## config.mk

```make
export PLATFORM = asap7
export DESIGN_NAME = long_divider
export DESIGN_NICKNAME = d
export VERILOG_FILES = /design/src/rtl/long_divider.sv
export SDC_FILE = /design/constraint.sdc
export NUM_CORES = 1
export LEC_CHECK = 0
export CAP_MARGIN = 10
export CORE_MARGIN = 1.5
export CORE_UTILIZATION = 55
export CORNER = WC
export DETAILED_ROUTE_END_ITERATION = 16
export DONT_BUFFER_PORTS = 1
export PLACE_DENSITY = 0.79
export SKIP_CTS_REPAIR_TIMING = 1
export SLEW_MARGIN = 20
export SYNTH_ARGS = -nofsm -noshare
export SYNTH_HDL_FRONTEND = slang
export SYNTH_SLANG_ARGS = --single-unit
```

## constraint.sdc

```tcl
# times in ps, capacitances in fF
create_clock -name clk -period 2790 [get_ports clk]
set_clock_uncertainty 20 [all_clocks]
set_input_delay 279 -clock clk [delete_from_list [all_inputs] [get_ports clk]]
set_output_delay 279 -clock clk [all_outputs]
set_load 0.5 [all_outputs]
```

## src/rtl/long_divider.sv

```systemverilog
// long_divider: unsigned 2W-by-W restoring divider with divide-by-zero and overflow flags.
// Default build: one result register (latency 1). `define DIVIDER_PIPELINE_EN: one register per step (latency WIDTH+1).
module long_divider #(
   parameter int WIDTH = 5
) (
   input  logic               clk,
   input  logic               reset,
   input  logic [2*WIDTH-1:0] dividend,
   input  logic [WIDTH-1:0]   divisor,
   output logic [WIDTH-1:0]   quotient,
   output logic [WIDTH-1:0]   remainder,
   output logic               error_divide_by_zero,
   output logic               overflow
);

   // State carried between division steps. The low dividend half is kept intact and indexed
   // by step number, so it is still available as the divide-by-zero remainder at the end.
   typedef struct packed {
      logic             vld;
      logic             ovf;
      logic [WIDTH-1:0] rem;
      logic [WIDTH-1:0] quo;
      logic [WIDTH-1:0] lo;
      logic [WIDTH-1:0] div;
   } stage_t;

   // One restoring step. Whenever the incoming remainder is below the divisor, the new
   // remainder is below the divisor too, so WIDTH bits are enough to hold it.
   function automatic stage_t div_step(input stage_t s, input int step);
      stage_t           n;
      logic [WIDTH-1:0] bit_mask;
      logic             lo_bit;
      logic [WIDTH:0]   shifted;
      logic [WIDTH-1:0] diff;
      n        = s;
      bit_mask = {{(WIDTH-1){1'b0}}, 1'b1} << (WIDTH - 1 - step);
      lo_bit   = |(s.lo & bit_mask);
      shifted  = {s.rem, lo_bit};
      diff     = shifted[WIDTH-1:0] - s.div;
      if (shifted >= {1'b0, s.div}) begin
         n.rem = diff;
         n.quo = {s.quo[WIDTH-2:0], 1'b1};
      end else begin
         n.rem = shifted[WIDTH-1:0];
         n.quo = {s.quo[WIDTH-2:0], 1'b0};
      end
      return n;
   endfunction

   stage_t in_stage;
   stage_t fin_stage;

   always_comb begin
      in_stage     = '0;
      in_stage.vld = 1'b1;
      in_stage.ovf = (divisor != '0) && (dividend[2*WIDTH-1:WIDTH] >= divisor);
      in_stage.rem = dividend[2*WIDTH-1:WIDTH];
      in_stage.lo  = dividend[WIDTH-1:0];
      in_stage.div = divisor;
   end

`ifdef DIVIDER_PIPELINE_EN
   stage_t stg [WIDTH+1];

   assign stg[0] = in_stage;

   for (genvar gi = 0; gi < WIDTH; gi++) begin : g_step
      stage_t step_d;
      stage_t step_q;

      always_comb begin
         step_d = div_step(stg[gi], gi);
      end

      always_ff @(posedge clk or posedge reset) begin
         if (reset) begin
            step_q <= '0;
         end else begin
            step_q <= step_d;
         end
      end

      assign stg[gi+1] = step_q;
   end

   assign fin_stage = stg[WIDTH];
`else
   always_comb begin
      fin_stage = in_stage;
      for (int i = 0; i < WIDTH; i++) begin
         fin_stage = div_step(fin_stage, i);
      end
   end
`endif

   logic [WIDTH-1:0] quotient_d;
   logic [WIDTH-1:0] quotient_q;
   logic [WIDTH-1:0] remainder_d;
   logic [WIDTH-1:0] remainder_q;
   logic             dbz_d;
   logic             dbz_q;
   logic             ovf_d;
   logic             ovf_q;

   // An empty (reset) stage has vld=0 and all other fields zero, so it formats to all-zero outputs.
   always_comb begin
      quotient_d  = fin_stage.quo;
      remainder_d = fin_stage.rem;
      dbz_d       = fin_stage.vld && (fin_stage.div == '0);
      ovf_d       = fin_stage.ovf;
      if (dbz_d) begin
         quotient_d  = '1;
         remainder_d = fin_stage.lo;
         ovf_d       = 1'b0;
      end else if (ovf_d) begin
         quotient_d  = '1;
         remainder_d = '0;
      end
   end

   always_ff @(posedge clk or posedge reset) begin
      if (reset) begin
         quotient_q  <= '0;
         remainder_q <= '0;
         dbz_q       <= 1'b0;
         ovf_q       <= 1'b0;
      end else begin
         quotient_q  <= quotient_d;
         remainder_q <= remainder_d;
         dbz_q       <= dbz_d;
         ovf_q       <= ovf_d;
      end
   end

   assign quotient             = quotient_q;
   assign remainder            = remainder_q;
   assign error_divide_by_zero = dbz_q;
   assign overflow             = ovf_q;

endmodule

```

==> results by stage, run 1 <==
Detailed routing:
- In the routed layout, each cell is associated on average with a via count of 7.64.
- The detailed-router iteration count before antenna repair is 4.
- The iteration-0 DRC count of the detailed router is 32.
- For this block, the routed nets add up to 677 um of wire.
- The wire length on M4 is 66 um.
- The via count is 2604.
- In the routed design, unresolved DRC markers number 0.
- The routed wire length on M3 is 355 um.
- The detail-routed net length per standard cell is 1.99 um.
- The remaining antenna violation count is 0.
- The post-route M2 wirelength is 214 um.

Synth:
- The synthesized netlist occupies a cell area of 33.2 um^2.
- The synthesized design devotes to its leading area cell type 13.7% of total area.
- Among all flip-flop cells after synthesis, the most frequent one is DFFASRHQNx1.
- Each instance of the synthesized netlist takes up on average 0.116 um^2.
- In this run, distinct cell masters in the synthesized netlist total 45.
- The total of warnings raised by yosys is 1.
- The share of synthesized area occupied by flip-flops and latches is 13.7%.
- The share of flip-flops with an asynchronous set or reset is 100%.
- After synthesis, the cell types taking the most area are DFFASRHQNx1 (14%), FAx1 (6.1%), AO21x1 (6.1%).
- Synthesis produced a netlist whose cell count is 285.
- The synthesized design spends more area on one cell type than any other, namely DFFASRHQNx1.
- The synthesized flop and latch total is 12.

Global routing:
- For this run, the total global-route usage over all layers was measured as 7.31%.
- The number of global-route vias before repair is 2366.
- The largest net degree at the start of global routing is 18.
- Global routing finished with a remaining overflow of 0.
- The global-route wire length before repair is 1100 um.

CTS:
- The number of levels in the clock H-tree is 1.
- The clock tree from TritonCTS is done.
- The clock root buffer is BUFx2.
- Clock-pin slew was measured on the worst setup and hold paths at 31 ps.
- The number of buffers created by CTS is 3.
- The clock passes through at most 2 buffers.
- The clock sink total is 12.

Pwr:
- The cell leakage power is 290 nW.
- Combinational logic burns 84.0% of the power.
- Of the total power, registers draw 11.5%.
- The total power density per cell area is 1370 mW/mm^2.
- Net switching is 48.2% of the power.
- The clock network fraction of design power is 4.5%.
- The overall power of the completed layout is 0.0000469 W.
- For this design the total switching power over the nets is 0.0000226 W.
- Cell internal power was estimated by the tool at 0.0000240 W.
- The maximum vdd ir drop is 0.313 mV.

Floorplan:
- The horizontal extent of the die is 10.8 um.
- The die covers 116 um^2.
- The initial cell density of the core is 56.9%.
- The placement row count is 28.
- The total core area is 58.4 um^2.
- The number of ports placed on the die boundary is 29.
- From bottom edge to top edge, the die measures 10.8 um.

Critical path:
- STA classifies the critical path endpoint as a register.
- The arrival time of data at the critical path endpoint is 2295 ps.
- STA classifies the critical path startpoint as an input port.
- The most numerous cell on the critical path is FAx1.
- The slowest stage of the critical path is the FAx1 cell.
- On the worst path, the slowest cell contributes a delay of 90 ps.
- Along the worst path, the maximum fanout reaches 10.
- The kind of critical path is input port to register.
- At the worst endpoint, the required time is 2798 ps.

Layout:
- The top cell types in the final layout, fill and taps aside, are INVx1 (37), AO21x1 (23), NAND2x1 (22).
- The number of diodes added for antenna fixing is 0.
- In the final layout, the share of cells above drive strength 1 is 28.1%.
- From synthesis to final layout, the design area changed by 2.94%.
- The net count reported at finish is 314.
- The most common cell after layout, fill and taps aside is INVx1.
- The filler cells instantiated in the layout total 331.

Timing:
- The slew at the pin closest to its max-slew limit is 186 ps.
- The number of slew-limit violations in the final report is 0.
- The final hold violation count came to 0.
- The setup TNS is 0 ps.
- Setup repair after global routing left no endpoint under its margin.
- The minimum clock period is 2287 ps.
- The number of setup violations in the final report is 0.
- In this run the tightest slew margin relative to its limit is 41.7%.
- The top achievable clock speed is 437 MHz.
- The period utilization is 82.0%.

Worst hold path:
- The worst hold-check path type is input port to register.

Run:
- The count of max-cap constraint violations is 0.

Placement:
- The final weighted congestion in routability-driven placement is 0.535.
- The total of buffers placed on input and output ports is 0.
- The placed wire-length estimate after detailed placement is 556 um.

Outcome:
- The run finished with clean final reports.
flip-flops by register name, indices dropped and copies added, names as in the netlist:
name and count:
quotient 5, overflow 1, error_divide_by_zero 1, remainder 5
synth_stat cells (2+ instances only):
| master | count |
|---|---|
| INVx1 | 37 |
| AO21x1 | 23 |
| NAND2x1 | 22 |
| OR3x1 | 15 |
| AND3x1 | 13 |
| DFFASRHQNx1 | 12 |
| OA211x2 | 12 |
| NOR2x1 | 11 |
| OA21x2 | 11 |
| XNOR2x2 | 11 |
| AND2x2 | 10 |
| FAx1 | 10 |
| AOI211x1 | 9 |
| BUFx2 | 9 |
| MAJx2 | 9 |
| OR2x2 | 8 |
| AOI21x1 | 7 |
| AND4x1 | 5 |
| AO21x2 | 4 |
| AO221x1 | 4 |
| BUFx6f | 4 |
| OAI21x1 | 4 |
| AO211x2 | 3 |
| AO32x1 | 3 |
| NAND3x1 | 3 |
| OR4x1 | 3 |
| AND5x1 | 2 |
| NOR3x1 | 2 |
| OAI22x1 | 2 |
| OR5x1 | 2 |
kinds of logic (layout without fill, tap and decap cells):
logic type | count (synthesis) | count (layout) | synth area share [%]
AOI/OAI and AO/OA | 90 | 90 | 33.5
and+or+nand+nor | 98 | 98 | 27.8
other | 1 | 12 | 0.132
DFF | 12 | 12 | 13.7
buffers and inverters | 53 | 42 | 9.35
xor gates and xnor gates | 12 | 12 | 5.84
adders and majority gates | 19 | 19 | 9.71
area by class of cell:
| class | count | area, um^2 | share of cell area (%) |
|---|---|---|---|
| multi-input combinational | 219 | 25.5 | 74.6 |
| sequential | 12 | 4.55 | 13.3 |
| inverter | 39 | 1.75 | 5.12 |
| tap | 56 | 1.63 | 4.78 |
| tie | 12 | 0.525 | 1.54 |
| clock buffer | 3 | 0.219 | 0.640 |
stage by stage:
| stage | utilization, % | setup slack, ps | hold WS [ps] | instance area (um^2) | instances |
|---|---|---|---|---|---|
| 3_3_place_gp | 58.2 | 477 | 264 | 34.0 | 338 |
| 5_1_grt | 58.5 | 428 | 194 | 34.2 | 341 |
| 3_5_place_dp | 58.2 | 449 | 263 | 34.0 | 338 |
| 6_report | 58.5 | 503 | 194 | 34.2 | 341 |
| 4_1_cts | 58.5 | 514 | 195 | 34.2 | 341 |
| 2_1_floorplan | - | 564 | 261 | 33.7 | 296 |
worst max-delay path, delay by kind of cell:
family,cells,cell delay (ps)
and+or+nand+nor,11,543
AOI/OAI and AO/OA,16,794
adders and majority gates,6,375
xor gates and xnor gates,3,175
buffers and inverters,4,118
power groups by stage:
stage               Combinational (W)    Clock, W  Sequential [W]
finish                      0.0000394  0.00000209      0.00000541
global route                0.0000414  0.00000213      0.00000546
CTS                         0.0000393  0.00000204      0.00000543
detailed placement          0.0000392           0      0.00000553
global placement            0.0000386           0      0.00000551
floorplan                   0.0000384           0      0.00000549
path summary, 6_finish.rpt:
check	cells after the start	from	end
hold / removal	2	dividend[0]	remainder[0]
setup / recovery	40	divisor[0]	remainder[0]
max in group asynchronous	1	reset	remainder[0]
min in group asynchronous	1	reset	quotient[3]
per-layer routing:
metal  part of all wire (%)  GRT usage, %
M5                      5.9          2.62
M4                      9.7          1.57
M6                        0             0
M3                       52          16.2
M2                       32          14.8
M7                        0             0
Note: power is estimated with default switching activity, not from simulation.
==> run 2: changes to the inputs <==
Clock period 2790 ps to 2230 ps, I/O delays scaled along.
==> run 2 against run 1 <==
Clock power is 22% higher. Sequential share of layout area is 0.14 points lower. Core utilization is 0.62 points higher. Critical path depth is 1 higher. Critical endpoint is now remainder[3]. Largest cell class unchanged. Highest routed layer unchanged.
==> results by stage, run 2 (synthesis gave the netlist of run 1 again) <==
Placement:
- The placed wire-length estimate after detailed placement is 541 um (was 556 um).
- The total of buffers placed on input and output ports is 0 (unchanged).
- The final weighted congestion in routability-driven placement is 0.544 (was 0.535).

Pwr:
- The sequential fraction of design power came to 11.6% (was 11.5%).
- The maximum vdd ir drop was 0.380 mV (was 0.313 mV).
- The cell-internal power came to 0.0000302 W (was 0.0000240 W).
- The total power density per cell area came to 1690 mW/mm^2 (was 1370 mW/mm^2).
- The cell leakage power is 295 nW (was 290 nW).
- The switching part of the total is 47.8% (was 48.2%).
- The clock network fraction of design power was 4.3% (was 4.5%).
- The reported net switching power is 0.0000279 W (was 0.0000226 W).
- The share of power burned in combinational logic was 84.0% (about the same).

Timing:
- The worst max-slew margin expressed relative to the limit is 48.7% (was 41.7%).
- Setup repair after global routing missed its margin: no (unchanged).
- The smallest hold slack is 138 ps (was 194 ps).
- The number of slew-limit violations in the final report is 0 (unchanged).
- The period utilization is 94.5%.
- The setup TNS is 0 ps (unchanged).
- The final hold violation count is 0 (unchanged).
- The slew at the pin closest to its max-slew limit is 164 ps (was 186 ps).
- Based on the critical path, the design can be clocked at up to 475 MHz.
- The number of setup violations in the final report is 0 (unchanged).
- Subtracting the final worst setup slack from the clock period gives 2106 ps.

Critical path:
- The nature of the critical path endpoint is a register (unchanged).
- The peak fanout along the critical path is 9 (was 10).
- The launching element type of the critical path is an input port (unchanged).
- The kind of critical path is input port to register (unchanged).
- The worst-path cell with the longest stage delay is FAx1 (unchanged).
- The largest stage delay on the critical path is 84 ps (was 90 ps).
- The worst endpoint required time is 2237 ps (was 2798 ps).
- The most numerous cell on the critical path is FAx1 (unchanged).
- The arrival time of data at the critical path endpoint came to 2113 ps (was 2295 ps).

CTS:
- The number of buffers created by CTS was 3 (unchanged).
- The clock transition at the registers of the reported paths is 29 ps (was 31 ps).
- The clock root buffer is BUFx2 (unchanged).
- The maximum clock insertion buffer count is 2 (unchanged).
- The clock tree from TritonCTS is done (unchanged).
- The number of levels in the clock H-tree is 1 (unchanged).
- The clock sink total is 12 (unchanged).

Detailed routing:
- The detailed-route vias per instance was 7.49 (was 7.64).
- The detail-routed net length per standard cell was 1.90 um (was 1.99 um).
- The detailed-router iteration count before antenna repair is 4 (unchanged).
- The remaining antenna violation count came to 0 (unchanged).
- The iteration-0 DRC count of the detailed router is 55 (was 32).
- The wire length reported by the detailed router is 656 um (was 677 um).
- The via count is 2591 (was 2604).
- The residual DRC count is 0 (unchanged).

Outcome:
- Outcome: finished, final reports clean (unchanged).

Layout:
- Top library cells by usage in the layout, fill and taps aside: INVx1 (37), AO21x1 (23), NAND2x1 (22) (unchanged).
- The net count reported at finish is 319 (was 314).
- The synthesis-to-layout area growth was 4.04% (was 2.94%).
- The fraction of layout instances using a drive strength above 1 is 29.3% (was 28.1%).
- The number of fillers in the final layout came to 338 (was 331).
- The combined flip-flop and latch cell area came to 4.55 um^2 (unchanged).
- The area of combinational cells with multiple inputs came to 25.5 um^2 (unchanged).
- The number of diodes added for antenna fixing was 0 (unchanged).
- The most common cell after layout, fill and taps aside was INVx1 (unchanged).

Global routing:
- The global routing usage summed across all routing layers is 7.13% (was 7.31%).
- The largest net degree at the start of global routing is 18 (unchanged).
- The global-route wire length before repair is 1090 um (was 1100 um).
- The number of global-route vias before repair is 2435 (was 2366).
- The leftover overflow at the end of global routing was 0 (unchanged).

Run:
- The count of max-cap constraint violations is 0 (unchanged).

Floorplan:
- The horizontal extent of the die is 10.8 um (unchanged).
- The die outline height is 10.8 um (unchanged).
- The die outline area is 116 um^2 (unchanged).
- The number of ports placed on the die boundary is 29 (unchanged).
- The placement row count came to 28 (unchanged).
- The total core area is 58.4 um^2 (unchanged).
- The initial cell density of the core is 56.9% (unchanged).

Worst hold path:
- The worst hold-check path type is input port to register (unchanged).
## run 2: through the flow
| step | std cells | util, % | cell area, um^2 | power [W] | setup WS (ps) |
|---|---|---|---|---|---|
| after global routing | 346 | 59.2 | 34.5 | 0.0000610 | 56.9 |
| after CTS | 346 | 59.2 | 34.5 | 0.0000583 | 128 |
| final | 346 | 59.2 | 34.5 | 0.0000584 | 124 |
| after detailed placement | 343 | 58.8 | 34.3 | 0.0000558 | 65.2 |
| after global placement | 343 | 58.8 | 34.3 | 0.0000553 | 80.5 |
| after floorplan | 296 | - | 33.7 | 0.0000549 | 59.7 |
## run 2: path summary, 6_finish.rpt
path / start / end / cells after the start
setup / recovery: divisor[0] / remainder[3] / 41
hold / removal: dividend[0] / remainder[0] / 2
max in group asynchronous: reset / remainder[2] / 1
min in group asynchronous: reset / quotient[3] / 1
## run 2: power groups by stage
stage          Sequential (W)  Combinational, W   Clock (W)
6_report           0.00000679         0.0000490  0.00000254
3_3_place_gp       0.00000690         0.0000484           0
2_1_floorplan      0.00000686         0.0000480           0
4_1_cts            0.00000681         0.0000490  0.00000253
5_1_grt            0.00000685         0.0000515  0.00000269
3_5_place_dp       0.00000693         0.0000489           0
## run 2: layer usage
layer / vias to the layer above / global-route usage, % / routed length, um
M1: 993 / - / -
M3: 161 / 15.7 / 340
M5: 0 / 2.69 / 37
M2: 1409 / 14.4 / 209
M7: - / 0 / 0
M6: 0 / 0 / 0
M4: 28 / 1.57 / 67
## run 2: area by class of cell
class                      instances  area share, %
tap                               56           4.73
timing repair buffer               5           1.06
sequential                        12           13.2
multi-input combinational        219           73.8
clock buffer                       3          0.633
inverter                          39           5.07
tie                               12           1.52
## run 2: worst max-delay path: cells and delay by family
kind            cells  cell delay (ps)
buf+inv             4              107
simple gates       12              523
xor+xnor            3              174
compound gates     16              766
fa+ha+maj           6              312
==> run 3: changes to the inputs <==
Settings changed: PLACE_DENSITY 0.79 to 0.84.
==> run 3 against run 2 <==
First-iteration DRC count down 1.8%. Clock power up 51%. Cell count up 0.29%. Routed wire length down 0.61%. Critical path type unchanged.
==> results by stage, run 3 (synthesis gave the netlist of run 1 again) <==
Outcome:
- Outcome: finished, final reports clean (unchanged).

Detailed routing:
- The wire length on M4 was 72 um (was 67 um).
- The remaining antenna violation count is 0 (unchanged).
- The iteration-0 DRC count of the detailed router was 54 (was 55).
- The via count is 2654 (was 2591).
- The detail-routed net length per standard cell is 1.88 um (was 1.90 um).
- The routed wire length on M3 is 343 um (was 340 um).
- The wire length reported by the detailed router came to 652 um (was 656 um).
- The detailed-route vias per instance is 7.65 (was 7.49).
- The post-route M2 wirelength came to 211 um (was 209 um).
- The residual DRC count came to 0 (unchanged).
- The detailed-router iteration count before antenna repair came to 4 (unchanged).
- The top routing layer in use is M5 (unchanged).

Critical path:
- The launching element type of the critical path was an input port (unchanged).
- The peak fanout along the critical path came to 9 (unchanged).
- The nature of the critical path endpoint is a register (unchanged).
- The arrival time of data at the critical path endpoint is 2127 ps (was 2113 ps).
- The kind of critical path is input port to register (unchanged).
- The most numerous cell on the critical path is FAx1 (unchanged).
- The largest stage delay on the critical path came to 86 ps (was 84 ps).
- The worst-path cell with the longest stage delay is FAx1 (unchanged).
- The worst endpoint required time is 2238 ps (was 2237 ps).

Layout:
- The final standard cell area without fillers is 34.7 um^2 (was 34.5 um^2).
- The most common cell after layout, fill and taps aside is INVx1 (unchanged).
- The number of fillers in the final layout is 323 (was 338).
- The net count reported at finish is 319 (unchanged).
- The synthesis-to-layout area growth came to 4.57% (was 4.04%).
- The fraction of layout instances using a drive strength above 1 was 29.6% (was 29.3%).
- The number of diodes added for antenna fixing was 0 (unchanged).
- The core utilization of the finished layout is 59.5% (was 59.2%).
- Top library cells by usage in the layout, fill and taps aside: INVx1 (37), AO21x1 (23), NAND2x1 (22) (unchanged).

Placement:
- The final weighted congestion in routability-driven placement came to 0.536 (was 0.544).
- The total of buffers placed on input and output ports was 0 (unchanged).
- The placed wire-length estimate after detailed placement is 543 um (was 541 um).
- The placed standard-cell area is 34.3 um^2 (unchanged).

Timing:
- The number of setup violations in the final report is 0 (unchanged).
- The period utilization is 95.0% (was 94.5%).
- The slew at the pin closest to its max-slew limit came to 175 ps (was 164 ps).
- The smallest hold slack is 136 ps (was 138 ps).
- The final hold violation count is 0 (unchanged).
- The top achievable clock speed is 472 MHz (was 475 MHz).
- The number of slew-limit violations in the final report is 0 (unchanged).
- The worst max-slew margin expressed relative to the limit is 45.4% (was 48.7%).
- The setup TNS is 0 ps (unchanged).
- The minimum clock period is 2119 ps (was 2106 ps).
- Setup repair after global routing missed its margin: no (unchanged).

Global routing:
- The number of global-route vias before repair is 2458 (was 2435).
- The global routing usage summed across all routing layers is 7.16% (was 7.13%).
- The global-route wire length before repair is 1080 um (was 1090 um).
- The leftover overflow at the end of global routing is 0 (unchanged).
- The largest net degree at the start of global routing came to 18 (unchanged).

Pwr:
- The cell leakage power is 298 nW (was 295 nW).
- The maximum vdd ir drop was 0.400 mV (was 0.380 mV).
- The total power density per cell area is 1720 mW/mm^2 (was 1690 mW/mm^2).

CTS:
- The number of buffers created by CTS came to 3 (unchanged).
- The clock tree from TritonCTS is done (unchanged).
- The maximum clock insertion buffer count came to 2 (unchanged).
- The clock transition at the registers of the reported paths is 35 ps (was 29 ps).
- The number of levels in the clock H-tree is 1 (unchanged).
- The clock root buffer is BUFx2 (unchanged).
- The clock sink total is 12 (unchanged).

Floorplan:
- The number of ports placed on the die boundary came to 29 (unchanged).
- The die outline height is 10.8 um (unchanged).
- The horizontal extent of the die is 10.8 um (unchanged).
- The initial cell density of the core was 56.9% (unchanged).
- The die outline area is 116 um^2 (unchanged).
- The total core area is 58.4 um^2 (unchanged).
- The placement row count is 28 (unchanged).

Run:
- The count of max-cap constraint violations was 0 (unchanged).

Worst hold path:
- The worst hold-check path type is input port to register (unchanged).
run 3: power breakdown:
| part | internal [W] | switching (W) |
|---|---|---|
| Clock | 0.00000225 | 0.00000158 |
| Sequential | 0.00000640 | 0.000000344 |
| Combinational | 0.0000227 | 0.0000262 |
run 3: stage by stage:
| step | worst slack [ps] | total power [W] | std cells |
|---|---|---|---|
| after global routing | 51.5 | 0.0000623 | 347 |
| after global placement | 76.8 | 0.0000551 | 343 |
| final | 111 | 0.0000598 | 347 |
| after detailed placement | 61.7 | 0.0000558 | 343 |
| after CTS | 126 | 0.0000596 | 347 |
| after floorplan | 59.7 | 0.0000549 | 296 |
run 3: routing by layer:
layer,GRT usage (%),vias to the layer above
M6,0,0
M4,1.96,23
M7,0,-
M5,2.25,0
M1,-,996
M2,14.6,1465
M3,15.7,170
run 3: layout make-up:
type | instances | area, um^2 | share of cell area, %
repair buffers | 5 | 0.365 | 1.05
clock buffers | 4 | 0.394 | 1.13
tie cells | 12 | 0.525 | 1.51
multi-input cells | 219 | 25.5 | 73.5
inverters | 39 | 1.75 | 5.04
well taps | 56 | 1.63 | 4.70
flip-flops and latches | 12 | 4.55 | 13.1
run 3: worst paths after layout:
| check | from | end | slack, ps | cells past startpoint |
|---|---|---|---|---|
| worst max-delay path | divisor[0] | remainder[3] | 111 | 42 |
| worst min-delay path | dividend[0] | remainder[0] | 136 | 2 |
| max in group asynchronous | reset | remainder[2] | 2007 | 1 |
| min in group asynchronous | reset | quotient[3] | 145 | 1 |
run 3: critical path: cells and delay by family:
family | cells | cell delay (ps)
buf+inv | 7 | 218
compound gates | 15 | 707
fa+ha+maj | 6 | 316
xor+xnor | 3 | 177
simple gates | 11 | 478
